[config.mk]
export PLATFORM = asap7
export DESIGN_NAME = vram_arbiter
export DESIGN_NICKNAME = d
export VERILOG_FILES = /design/src/rtl/vga_pkg.sv /design/src/rtl/vram_clear_seq.sv /design/src/rtl/vram_arbiter.sv
export SDC_FILE = /design/constraint.sdc
export NUM_CORES = 1
export LEC_CHECK = 0
export ABC_CLOCK_PERIOD_IN_PS = 270
export BUFFER_PORTS_ARGS = -buffer_cell BUFx2_ASAP7_75t_R
export CAP_MARGIN = 20
export CORE_MARGIN = 1
export CORE_UTILIZATION = 45
export CORNER = BC
export CTS_CLUSTER_DIAMETER = 40
export DETAILED_ROUTE_END_ITERATION = 6
export PLACE_DENSITY = 0.84
export REMOVE_ABC_BUFFERS = 1
export SLEW_MARGIN = 20
export SYNTH_ARGS = -nofsm -noshare
export SYNTH_HDL_FRONTEND = slang
export SYNTH_SLANG_ARGS = --single-unit
export TNS_END_PERCENT = 10
[constraint.sdc]
# times in ps, capacitances in fF
create_clock -name clk -period 270 [get_ports clk]
set_clock_uncertainty 10 [all_clocks]
set_input_delay 54 -clock clk [delete_from_list [all_inputs] [get_ports clk]]
set_output_delay 54 -clock clk [all_outputs]
set_load 2 [all_outputs]
[src/rtl/vga_pkg.sv]
// Shared text-mode VRAM constants, clear FSM states and read-return tags.
// Pure declarations: no latency or backpressure of its own.
package vga_pkg;
    localparam int TEXT_COLS   = 80;
    localparam int TEXT_ROWS   = 30;
    localparam int VRAM_ADDR_W = 12;
    localparam int VRAM_DATA_W = 8;
    localparam int VRAM_CELLS  = TEXT_COLS * TEXT_ROWS;

    typedef enum logic {
        IDLE  = 1'b0,
        CLEAR = 1'b1
    } clr_state_t;

    typedef enum logic [1:0] {
        SRC_NONE = 2'd0,
        SRC_VID  = 2'd1,
        SRC_HOST = 2'd2
    } rd_src_t;
endpackage

[src/rtl/vram_clear_seq.sv]
// Clear-screen sequencer: writes the fill byte to every cell, one per unstalled cycle.
// Busy from the cycle after start; stall_i holds the pointer; done pulses after the last write.
module vram_clear_seq
    import vga_pkg::*;
#(
    parameter int ADDR_W = VRAM_ADDR_W,
    parameter int DATA_W = VRAM_DATA_W,
    parameter int CELLS  = VRAM_CELLS
) (
    input  logic              clk,
    input  logic              rst_n,
    input  logic              start_i,
    input  logic [DATA_W-1:0] fill_i,
    input  logic              stall_i,
    output logic              wr_vld_o,
    output logic [ADDR_W-1:0] wr_addr_o,
    output logic [DATA_W-1:0] wr_dat_o,
    output logic              busy_o,
    output logic              done_o
);
    localparam logic [ADDR_W-1:0] LAST = ADDR_W'(CELLS - 1);

    clr_state_t        state_q, state_d;
    logic [ADDR_W-1:0] ptr_q, ptr_d;
    logic [DATA_W-1:0] fill_q, fill_d;
    logic              done_q, done_d;

    always_ff @(posedge clk or negedge rst_n) begin
        if (!rst_n) begin
            state_q <= IDLE;
            ptr_q   <= '0;
            fill_q  <= '0;
            done_q  <= 1'b0;
        end else begin
            state_q <= state_d;
            ptr_q   <= ptr_d;
            fill_q  <= fill_d;
            done_q  <= done_d;
        end
    end

    always_comb begin
        state_d  = state_q;
        ptr_d    = ptr_q;
        fill_d   = fill_q;
        done_d   = 1'b0;
        wr_vld_o = (state_q == CLEAR) && !stall_i;
        case (state_q)
            IDLE: begin
                if (start_i) begin
                    state_d = CLEAR;
                    ptr_d   = '0;
                    fill_d  = fill_i;
                end
            end
            CLEAR: begin
                // A start pulse here is deliberately not looked at.
                if (wr_vld_o) begin
                    if (ptr_q == LAST) begin
                        state_d = IDLE;
                        done_d  = 1'b1;
                    end else begin
                        ptr_d = ptr_q + 1'b1;
                    end
                end
            end
        endcase
    end

    assign wr_addr_o = ptr_q;
    assign wr_dat_o  = fill_q;
    assign busy_o    = (state_q == CLEAR);
    assign done_o    = done_q;
endmodule

[src/rtl/vram_arbiter.sv]
// Screen-RAM arbiter, fixed priority video > clear > host; reads return 1 cycle after issue.
// Host is back-pressured (host_ready=0) by video or an active clear. Option: VRAM_ARB_STATS_EN.
module vram_arbiter
    import vga_pkg::*;
#(
    parameter int COLS   = TEXT_COLS,
    parameter int ROWS   = TEXT_ROWS,
    parameter int ADDR_W = VRAM_ADDR_W,
    parameter int DATA_W = VRAM_DATA_W
) (
    input  logic              clk,
    input  logic              reset,
    input  logic              vid_req,
    input  logic [ADDR_W-1:0] vid_addr,
    output logic [DATA_W-1:0] vid_data,
    output logic              vid_valid,
    input  logic              host_valid,
    output logic              host_ready,
    input  logic              host_we,
    input  logic [ADDR_W-1:0] host_addr,
    input  logic [DATA_W-1:0] host_wdata,
    output logic [DATA_W-1:0] host_rdata,
    output logic              host_rvalid,
    input  logic              clr_start,
    input  logic [DATA_W-1:0] clr_fill,
    output logic              clr_busy,
    output logic              clr_done,
`ifdef VRAM_ARB_STATS_EN
    output logic [15:0]       host_stall_cnt,
`endif
    output logic              ram_we,
    output logic [ADDR_W-1:0] ram_addr,
    output logic [DATA_W-1:0] ram_din,
    input  logic [DATA_W-1:0] ram_dout
);
    localparam int CELLS = COLS * ROWS;

    logic              clr_wr_vld;
    logic [ADDR_W-1:0] clr_wr_addr;
    logic [DATA_W-1:0] clr_wr_dat;
    logic              host_fire, host_in_range;
    rd_src_t           tag_q, tag_d;
    logic              oor_q, oor_d;
    logic [DATA_W-1:0] vid_data_q, vid_data_d;
    logic [DATA_W-1:0] host_rdata_q, host_rdata_d;
    logic [DATA_W-1:0] host_ret;

    vram_clear_seq #(
        .ADDR_W (ADDR_W),
        .DATA_W (DATA_W),
        .CELLS  (CELLS)
    ) u_clear_seq (
        .clk       (clk),
        .rst_n     (reset),
        .start_i   (clr_start),
        .fill_i    (clr_fill),
        .stall_i   (vid_req),
        .wr_vld_o  (clr_wr_vld),
        .wr_addr_o (clr_wr_addr),
        .wr_dat_o  (clr_wr_dat),
        .busy_o    (clr_busy),
        .done_o    (clr_done)
    );

    assign host_ready    = !vid_req && !clr_busy && reset;
    assign host_fire     = host_valid && host_ready;
    assign host_in_range = (32'(host_addr) < CELLS);

    always_comb begin
        ram_we   = 1'b0;
        ram_addr = host_addr;
        ram_din  = host_wdata;
        tag_d    = SRC_NONE;
        oor_d    = 1'b0;
        if (vid_req) begin
            ram_addr = vid_addr;
            tag_d    = SRC_VID;
        end else if (clr_wr_vld) begin
            ram_we   = 1'b1;
            ram_addr = clr_wr_addr;
            ram_din  = clr_wr_dat;
        end else if (host_fire) begin
            ram_we = host_we && host_in_range;
            if (!host_we) begin
                tag_d = SRC_HOST;
                oor_d = !host_in_range;
            end
        end
        ram_we = ram_we && reset;
    end

    // Returned data is passed straight through on its valid cycle and held afterwards.
    assign host_ret     = oor_q ? '0 : ram_dout;
    assign vid_valid    = (tag_q == SRC_VID);
    assign host_rvalid  = (tag_q == SRC_HOST);
    assign vid_data_d   = vid_valid ? ram_dout : vid_data_q;
    assign host_rdata_d = host_rvalid ? host_ret : host_rdata_q;
    assign vid_data     = vid_data_d;
    assign host_rdata   = host_rdata_d;

    always_ff @(posedge clk or negedge reset) begin
        if (!reset) begin
            tag_q        <= SRC_NONE;
            oor_q        <= 1'b0;
            vid_data_q   <= '0;
            host_rdata_q <= '0;
        end else begin
            tag_q        <= tag_d;
            oor_q        <= oor_d;
            vid_data_q   <= vid_data_d;
            host_rdata_q <= host_rdata_d;
        end
    end

`ifdef VRAM_ARB_STATS_EN
    logic [15:0] stall_cnt_q, stall_cnt_d;

    always_comb begin
        stall_cnt_d = stall_cnt_q;
        if (clr_start && !clr_busy) begin
            stall_cnt_d = '0;
        end else if (host_valid && !host_ready && (stall_cnt_q != 16'hFFFF)) begin
            stall_cnt_d = stall_cnt_q + 16'd1;
        end
    end

    always_ff @(posedge clk or negedge reset) begin
        if (!reset) begin
            stall_cnt_q <= '0;
        end else begin
            stall_cnt_q <= stall_cnt_d;
        end
    end

    assign host_stall_cnt = stall_cnt_q;
`endif
endmodule

==> results.json, run 1 <==
{
  "status": "complete, no violations",
  "yosysUniqueCellTypes": 26,
  "cts_tree": "done",
  "r2r-start": "u_clear_seq.wr_addr_o[3]$_DFFE_PN0P_",
  "wl_um": 759,
  "criticalPathCategory": "flip-flop to output pin",
  "multi_input_area_um2": 16.6,
  "grt_start_max_net_pins": 42,
  "cts-root-buf": "BUFx2",
  "post-route-period-util": 0.993,
  "track_usage": 0.0834,
  "htree_levels": 2,
  "grt_setup_unrepaired": "false",
  "ff2ff_setup_slack_ps": 30,
  "clk_pin_slew_worst_paths_ps": 29,
  "ioPinCount": 96,
  "yosys_warnings": 1,
  "synth.ff_latch_count": 41,
  "via_count": 2776,
  "gp_congestion": 0.503,
  "cts_sinks": 41,
  "p_sw_uw": 227,
  "ys.flop_type": "DFFASRHQNx1",
  "sw_frac_of_total": 0.353,
  "min_from": "host_valid",
  "fp.dieW_um": 10.7,
  "setup_ws_ps": 2.02,
  "critical_path_arrival_ps": 204,
  "drc": 0,
  "viasPerCell": 6.09,
  "die-area_um2": 115,
  "synth_cells": 253,
  "finalMaxSlewViolations": 0,
  "dp_slack_ps": 33.0,
  "combPwrFrac": 0.384,
  "nets": 445,
  "ys_async_sr_fraction": 1.00,
  "whs_ps": 12.9,
  "grt_pass1_wl_mm": 1.23,
  "clock_path_buffers": 2,
  "dp_hpwl_um": 618,
  "power.density_nw_per_um2": 14200,
  "peakVddDrop_mv": 4.37,
  "ant_nets": 0,
  "hold_class": "primary input to flip-flop",
  "p_int_uw": 416,
  "drtIter0Drc": 106,
  "overflow": 0,
  "drt_first_pass_iters": 3,
  "critical_path.endpoint_type": "output pin",
  "row_count": 32,
  "clock_latency_ps": 40,
  "reg2reg_to": "u_clear_seq.wr_addr_o[11]$_DFFE_PN0P_",
  "start_kind": "flip-flop",
  "cap_violations": 0,
  "min_path_cells": 2,
  "total_power_uw": 643,
  "drive_above_1_share": 0.436,
  "fp.dieH_um": 10.7,
  "port_buffers": 95,
  "reg2reg_depth": 5,
  "hold_end": "tag_q[1]$_DFF_PN0_",
  "core_um2": 75.1,
  "pwr-share-clk": 0.204,
  "slew_headroom": 0.711,
  "synth_area_per_cell_um2": 0.135,
  "diodes": 0,
  "start_util": 0.456,
  "finalHoldViolCount": 0,
  "first_global_vias": 2742,
  "fin_crit_ps": 268,
  "area_growth_pct": 32.6,
  "synth_area_um2": 34.2,
  "wl_per_cell_um": 1.66,
  "setup_violations": 0,
  "fmax_ghz": 3.73,
  "path_max_fanout": 24,
  "ff_latch_area_um2": 15.5,
  "postCtsHoldBufs": 0,
  "numCtsBuffers": 5,
  "fillCellCount": 434,
  "crit_required_ps": 206,
  "ys_seq_area_frac": 0.454,
  "p_seq_frac": 0.413,
  "power.leakage_nw": 23.3,
  "worst-slew-pin-transition_ps": 92.4
}
[metal layers]
layer  up-vias  wire [um]  track usage
M1        1083          -            -
M2        1458        235        0.164
M3         181        390        0.179
M4          54         90       0.0397
M5           0         42       0.0248
M6           0          0            0
M7           -          0            0
[what timing repair did]
item	4_1_cts	5_1_grt
setup buffers	1	0
gates resized for setup	1	1
endpoints found under the setup margin	8	1
[cell usage after synthesis (9+ instances only)]
cell type / instances / area, um^2
NOR2x1: 27 / 2.36
AO21x1: 26 / 2.27
NAND2x1: 15 / 1.31
OA21x2: 22 / 2.25
AND2x2: 14 / 1.22
INVx1: 19 / 0.831
OR2x2: 9 / 0.787
BUFx2: 14 / 1.02
OR3x1: 18 / 1.57
AND3x1: 17 / 1.49
OAI21x1: 10 / 1.17
DFFASRHQNx1: 41 / 15.5
[logic make-up after synthesis]
| group | synth area share |
|---|---|
| simple gates | 0.285 |
| compound gates | 0.194 |
| flops | 0.454 |
| buf+inv | 0.0609 |
| xor+xnor | 0.00468 |
| other cells | 0.00128 |
[worst max path at each step]
stage,startpoint,end,slack (ps),cells past startpoint
finish,u_clear_seq.busy_o$_DFF_PN0_,ram_we,2,5
CTS,u_clear_seq.busy_o$_DFF_PN0_,ram_addr[0],4,6
floorplan,u_clear_seq.busy_o$_DFF_PN0_,u_clear_seq.wr_addr_o[1]$_DFFE_PN0P_,-50,4
detailed placement,vid_req,u_clear_seq.wr_addr_o[3]$_DFFE_PN0P_,33,6
global placement,vid_req,u_clear_seq.wr_addr_o[3]$_DFFE_PN0P_,37,6
global route,tag_q[1]$_DFF_PN0_,host_rdata[0],0.1,6
[sequential cells by signal (all words and copies together) (netlist names)]
signal,count
u_clear_seq.wr_addr_o,12
host_rdata_q,8
vid_data_q,8
tag_q,2
oor_q,1
u_clear_seq.wr_dat_o,8
u_clear_seq.done_o,1
u_clear_seq.busy_o,1
[worst max-delay path: stages (launching register included)]
cell,delay [ps]
DFFASRHQNx1,49
BUFx6f,22
AND3x1,28
AND4x1,24
OA21x2,16
BUFx2,15
[power groups by stage]
stage          Sequential [mW]  Combinational (mW)  Clock, mW
3_5_place_dp             0.270               0.245          0
2_1_floorplan            0.273               0.162          0
5_1_grt                  0.268               0.258      0.138
3_3_place_gp             0.269               0.242          0
4_1_cts                  0.265               0.247      0.132
6_report                 0.265               0.247      0.131
[cells in the final DEF, fill, tap and decap left out]
| master | n |
|---|---|
| BUFx2 | 100 |
| DFFASRHQNx1 | 41 |
| TIEHIx1 | 41 |
| NOR2x1 | 27 |
| AO21x1 | 26 |
| OA21x2 | 22 |
| OR3x1 | 18 |
| INVx1 | 17 |
| AND3x1 | 17 |
| NAND2x1 | 15 |
| AND2x2 | 14 |
| BUFx3 | 11 |
| OAI21x1 | 10 |
| OR2x2 | 9 |
| OA211x2 | 5 |
| AND4x1 | 3 |
| INVx2 | 2 |
| OR5x1 | 2 |
| INVx3 | 2 |
| OA22x2 | 1 |
| NOR3x1 | 1 |
| AO32x1 | 1 |
| OR3x2 | 1 |
| OR4x1 | 1 |
| AOI21x1 | 1 |
| XNOR2x2 | 1 |
| AND3x2 | 1 |
| BUFx12 | 1 |
| BUFx6f | 1 |
[final cells by class]
type                       instances  share of cell area
clock buffer                       6              0.0132
clock inverter                     2             0.00321
inverter                          19              0.0189
multi-input combinational        176               0.365
sequential                        41               0.342
tap                               64              0.0411
tie                               41              0.0395
timing repair buffer             107               0.177
[per-stage QoR]
stage	setup TNS [ps]	instances	instance area, um^2	util
after floorplan	-439	277	34.7	-
after global placement	0	447	44.5	0.593
after detailed placement	0	447	44.5	0.593
after CTS	0	456	45.4	0.604
after global routing	0	456	45.4	0.604
final	0	456	45.4	0.604
No activity file was read; power rests on OpenSTA's default activity.
==> run 2: changes to the inputs <==
Settings changed: ABC_AREA set to 1, PLACE_DENSITY 0.84 to 0.83.
==> run 2 against run 1 <==
Net effect:
- clock power increased by 19%
- sequential share of layout area shrank 2.5 points
- final area rose by 8.0%
- die area is 8.4% higher
- first-iteration DRC count fell by 45%
- sequential power decreased by 15%
- combinational power shrank 19%
- non-clock buffer count fell by 5
==> results.json, run 2 <==
{
  "viasPerCell": 6.15,
  "fin_util": 0.603,
  "ant_nets": 0,
  "ys.flop_type": "DFFASRHQNx1",
  "cts_tree": "done",
  "grt_use_m3": 0.165,
  "diodes": 0,
  "finalSetupTns_ps": 0,
  "cts-root-buf": "BUFx2",
  "ys_seq_area_frac": 0.411,
  "final_area_um2": 49.0,
  "wl_um": 814,
  "grt_start_max_net_pins": 43,
  "finalMaxSlewViolations": 0,
  "multi_input_area_um2": 19.5,
  "start_util": 0.465,
  "start_kind": "flip-flop",
  "hold_class": "primary input to flip-flop",
  "clk_pin_slew_worst_paths_ps": 29,
  "fillCellCount": 438,
  "cpPeakStageDelay_ps": 46,
  "post-route-period-util": 0.971,
  "mostFrequentLayoutCells": "BUFx2 (100), NOR2x1 (47), DFFASRHQNx1 (41), TIEHIx1 (41), AO21x1 (32)",
  "synth.most_common_cell": "NOR2x1",
  "p_seq_frac": 0.387,
  "synth_cells": 281,
  "drc": 0,
  "row_count": 33,
  "drt_first_pass_iters": 2,
  "worst-slew-pin-transition_ps": 93.7,
  "fmax_ghz": 3.82,
  "fp.dieH_um": 11.2,
  "nets": 474,
  "overflow": 0,
  "place_area_um2": 48.0,
  "critical_path.endpoint_type": "output pin",
  "numCtsBuffers": 5,
  "final_common_cell": "BUFx2",
  "whs_ps": 13.0,
  "finalHoldViolCount": 0,
  "sw_frac_of_total": 0.370,
  "wl_per_cell_um": 1.67,
  "setup_ws_ps": 7.96,
  "crit_required_ps": 206,
  "clock_latency_ps": 40,
  "cts_sinks": 41,
  "path_max_fanout": 5,
  "synth_area_per_cell_um2": 0.134,
  "via_count": 2994,
  "setup_violations": 0,
  "critical_path_arrival_ps": 198,
  "p_sw_uw": 216,
  "criticalPathCategory": "flip-flop to output pin",
  "ys_async_sr_fraction": 1.00,
  "cp.buffers_inverters": 3,
  "synth.ff_latch_count": 41,
  "die-area_um2": 125,
  "combPwrFrac": 0.344,
  "slew_headroom": 0.707,
  "gp_congestion": 0.514,
  "pwr-share-clk": 0.268,
  "top_usage_layer": "M2",
  "track_usage": 0.0813,
  "power.density_nw_per_um2": 11900,
  "ff_latch_area_um2": 15.5,
  "path_cells": "BUFx6f, BUFx3, AND3x1, NAND3x1, AOI21x1, OA21x2, BUFx2",
  "yosysUniqueCellTypes": 24,
  "grt_setup_unrepaired": "false",
  "synthTopCellsByCount": "NOR2x1 (47), DFFASRHQNx1 (41), AO21x1 (32), INVx1 (29), NAND2x1 (27)",
  "p_int_uw": 367,
  "m2_usage": 0.174,
  "critical_path.top_delay_family": "buffers and inverters",
  "use_m4": 0.0331,
  "grt_pass1_wl_mm": 1.30,
  "fp.dieW_um": 11.2,
  "synth_area_um2": 37.8,
  "ioPinCount": 96,
  "slowest_stage": "DFFASRHQNx1",
  "first_global_vias": 2766,
  "cap_violations": 0,
  "htree_levels": 2,
  "drive_above_1_share": 0.352,
  "core_um2": 81.3,
  "largest_reg_flops": 12,
  "port_buffers": 95,
  "synth_top_area_cell": "DFFASRHQNx1",
  "clock_path_buffers": 2,
  "fin_crit_ps": 262,
  "yosys_warnings": 1,
  "drtIter0Drc": 58,
  "dp_slack_ps": 27.7,
  "peakVddDrop_mv": 3.78,
  "synth.top_cells.by_area": "DFFASRHQNx1 (41%), NOR2x1 (11%), AO21x1 (7.4%), NAND2x1 (6.3%), OAI21x1 (4.9%)",
  "status": "complete, no violations",
  "synth.top_cell.area_share": 0.411,
  "dp_hpwl_um": 652,
  "power.leakage_nw": 25.3,
  "area_growth_pct": 29.8
}
run 2: cell types whose count changed after synthesis, moves of 7 or more:
cell and delta:
AOI21x1 +9, NAND2x1 +12, INVx1 +10, OR3x1 -18, NOR2x1 +20, BUFx2 -7
OR2x2 -9, OA21x2 -20, AO221x1 +11
run 2: what timing repair did:
item,4_1_cts,5_1_grt
setup buffers,1,0
endpoints found under the hold margin,0,0
hold buffers,0,0
endpoints found under the setup margin,1,0
gates resized for setup,0,0
run 2: metal layers:
metal	wire (um)	up-vias
M1	-	1146
M2	281	1596
M3	392	206
M4	103	46
M5	37	0
M6	0	0
M7	0	-
run 2: power by group through the flow:
stage,clock [mW],combinational [mW],sequential (mW)
final,0.156,0.201,0.226
after global routing,0.166,0.210,0.227
after CTS,0.158,0.201,0.226
after detailed placement,0,0.201,0.231
after global placement,0,0.198,0.231
after floorplan,0,0.145,0.229
run 2: through the flow:
stage          instances  power [mW]
3_3_place_gp         478       0.429
4_1_cts              487       0.585
6_report             487       0.583
2_1_floorplan        311       0.373
5_1_grt              487       0.603
3_5_place_dp         478       0.432
run 2: final timing paths:
kind / from / to / slack [ps] / depth (start not counted)
min in group asynchronous: reset / vid_data_q[6]$_DFF_PN0_ / 26 / 2
max in group asynchronous: reset / vid_data_q[3]$_DFF_PN0_ / 197 / 2
setup reg to reg: u_clear_seq.wr_addr_o[7]$_DFFE_PN0P_ / u_clear_seq.wr_addr_o[4]$_DFFE_PN0P_ / 53 / 7
hold / removal: clr_start / u_clear_seq.busy_o$_DFF_PN0_ / 13 / 3
hold reg to reg: host_rdata_q[0]$_DFF_PN0_ / host_rdata_q[0]$_DFF_PN0_ / 37 / 2
setup / recovery: u_clear_seq.busy_o$_DFF_PN0_ / ram_we / 8 / 7
run 2: cell families after synthesis:
logic type | after synthesis | share of synthesized area
compound gates | 72 | 0.205
xor+xnor | 4 | 0.0170
buf+inv | 46 | 0.0718
flops | 41 | 0.411
other cells | 1 | 0.00116
simple gates | 117 | 0.293
run 2: tightest hold or removal path, cell delays in order:
cell and delay [ps]:
BUFx2 11, INVx1 6, AOI21x1 6
run 2: layout make-up:
cell class,count,area share
repair buffers,102,0.155
flip-flops and latches,41,0.317
clock inverters,1,0.00178
tie cells,41,0.0366
inverters,36,0.0360
clock buffers,7,0.0170
well taps,66,0.0393
multi-input cells,193,0.397
==> run 3: changes to the inputs <==
Settings changed: CELL_PAD_IN_SITES_DETAIL_PLACEMENT set to 0, CELL_PAD_IN_SITES_GLOBAL_PLACEMENT set to 2, CORE_UTILIZATION 45 to 33, PLACE_DENSITY 0.83 to 0.93, REMOVE_ABC_BUFFERS 1 to not set.
==> run 3 against run 2 <==
Net effect:
- combinational power about the same
- non-clock buffer count unchanged
- sequential share of layout area decreased by 0.32 points
- first-iteration DRC count decreased by 29%
- hold slack got worse by 2.1 ps
- worst setup slack got worse by 3.1 ps
- clock power decreased by 8%
- clock-buffer cell count decreased by 2
- utilization decreased by 16 points
- global-route usage decreased by 1.7 points
- largest cell class unchanged
==> results.json, run 3 (synthesized netlist as in run 2, its figures left out) <==
{
  "viasPerCell": 5.78,
  "htree_levels": 2,
  "finalHoldViolCount": 0,
  "ioPinCount": 96,
  "worst-slew-pin-transition_ps": 104,
  "cts_sinks": 41,
  "p_int_uw": 343,
  "slew_headroom": 0.674,
  "drive_above_1_share": 0.354,
  "largest_reg_flops": 12,
  "top_usage_layer": "M2",
  "overflow": 0,
  "via_count": 2886,
  "min_path_cells": 2,
  "postCtsHoldBufs": 0,
  "grt_pass1_wl_mm": 1.37,
  "fin_crit_ps": 265,
  "cts_tree": "done",
  "dp_slack_ps": 28.3,
  "reg2reg_to": "u_clear_seq.wr_addr_o[11]$_DFFE_PN0P_",
  "numCtsBuffers": 5,
  "start_kind": "flip-flop",
  "path_max_fanout": 14,
  "grt_use_m3": 0.121,
  "reg2reg_depth": 7,
  "hold_class": "primary input to flip-flop",
  "core_um2": 112,
  "final_common_cell": "BUFx2",
  "slowest_stage": "DFFASRHQNx1",
  "fin_util": 0.442,
  "setup_violations": 0,
  "setup_ws_ps": 4.89,
  "peakVddDrop_mv": 3.88,
  "grt_setup_unrepaired": "true",
  "m2_usage": 0.149,
  "drc": 0,
  "gp_congestion": 0.541,
  "mostFrequentLayoutCells": "BUFx2 (95), NOR2x1 (46), DFFASRHQNx1 (41), TIEHIx1 (41), AO21x1 (32)",
  "whs_ps": 10.9,
  "hold_end": "oor_q$_DFF_PN0_",
  "path_cells": "BUFx3, NOR2x2, BUFx4f, AO221x1, BUFx2",
  "power.leakage_nw": 25.1,
  "criticalPathCategory": "flip-flop to output pin",
  "ff2ff_setup_slack_ps": 56,
  "use_m4": 0.0315,
  "cts-root-buf": "BUFx4",
  "post-route-period-util": 0.982,
  "fp.dieW_um": 12.7,
  "diodes": 0,
  "pwr-share-clk": 0.251,
  "row_count": 39,
  "critical_path_arrival_ps": 201,
  "r2r-start": "u_clear_seq.wr_addr_o[7]$_DFFE_PN0P_",
  "track_usage": 0.0647,
  "drtIter0Drc": 41,
  "finalMaxSlewViolations": 0,
  "area_growth_pct": 31.1,
  "nets": 474,
  "ant_nets": 0,
  "clk_pin_slew_worst_paths_ps": 21,
  "min_from": "host_addr[11]",
  "crit_required_ps": 206,
  "power.density_nw_per_um2": 11500,
  "clock_latency_ps": 44,
  "fillCellCount": 621,
  "critical_path.endpoint_type": "output pin",
  "start_util": 0.337,
  "cpPeakStageDelay_ps": 58,
  "p_sw_uw": 227,
  "fp.dieH_um": 12.7,
  "status": "complete, no violations",
  "fmax_ghz": 3.77,
  "finalSetupTns_ps": 0,
  "first_global_vias": 2834,
  "drt_first_pass_iters": 3,
  "sw_frac_of_total": 0.398,
  "wl_per_cell_um": 1.69,
  "clock_path_buffers": 2,
  "cap_violations": 0,
  "die-area_um2": 161,
  "grt_start_max_net_pins": 42,
  "port_buffers": 95,
  "dp_hpwl_um": 667,
  "wl_um": 844,
  "combPwrFrac": 0.353,
  "p_seq_frac": 0.396
}
-- run 3: cell types whose count changed in the layout (fill, tap and decap cells not counted), sizes merged --
cell | previous run | this run
BUF | 109 | 107
CKINVDC | 0 | 1
INV | 37 | 38
-- run 3: metrics by stage --
| stage | power, mW | std cells | instance area (um^2) |
|---|---|---|---|
| 6_report | 0.570 | 499 | 49.5 |
| 3_5_place_dp | 0.432 | 490 | 48.3 |
| 2_1_floorplan | 0.375 | 321 | 39.5 |
| 4_1_cts | 0.574 | 499 | 49.4 |
| 5_1_grt | 0.592 | 499 | 49.5 |
| 3_3_place_gp | 0.431 | 490 | 48.3 |
-- run 3: what timing repair did --
| action | in CTS | in global routing |
|---|---|---|
| gates resized for setup | 0 | 3 |
| cloned | 0 | 0 |
| setup endpoints to repair | 4 | 20 |
| setup buffers | 1 | 0 |
-- run 3: worst max path at each step --
stage | startpoint | end | slack [ps] | cells after the start
2_1_floorplan | u_clear_seq.busy_o$_DFF_PN0_ | ram_addr[10] | 61 | 5
3_3_place_gp | vid_req | ram_we | 31 | 7
3_5_place_dp | vid_req | ram_we | 28 | 7
4_1_cts | u_clear_seq.busy_o$_DFF_PN0_ | ram_addr[10] | 3 | 5
5_1_grt | u_clear_seq.busy_o$_DFF_PN0_ | ram_din[2] | -3 | 6
6_report | u_clear_seq.busy_o$_DFF_PN0_ | ram_addr[6] | 5 | 5
-- run 3: final cells by class --
type | instances | area, um^2 | share of cell area
Clock buffer | 5 | 0.510 | 0.0103
Clock inverter | 3 | 0.510 | 0.0103
Inverter | 36 | 1.78 | 0.0359
Multi-Input combinational cell | 193 | 19.5 | 0.395
Sequential cell | 41 | 15.5 | 0.314
Tap cell | 78 | 2.27 | 0.0459
Tie cell | 41 | 1.79 | 0.0362
Timing Repair Buffer | 102 | 7.57 | 0.153
-- run 3: worst max-delay path, delay by kind of cell, from the launching register on --
kind | cells | cell delay (ps)
flip-flops | 1 | 58
AO/OA/AOI/OAI | 1 | 24
buffers and inverters | 3 | 61
AND/OR/NAND/NOR | 1 | 11
-- run 3: routing by layer --
layer	wire length (um)	part of all wire	vias to the layer above
M6	0	0	0
M7	0	0	-
M5	28	0.033	0
M3	389	0.46	170
M2	339	0.40	1530
M4	87	0.10	40
M1	-	-	1146
-- run 3: power by group through the flow --
stage,Clock [mW],Combinational (mW),Sequential (mW)
floorplan,0,0.146,0.229
global placement,0,0.200,0.231
detailed placement,0,0.201,0.232
CTS,0.146,0.202,0.226
global route,0.152,0.212,0.228
finish,0.143,0.201,0.226
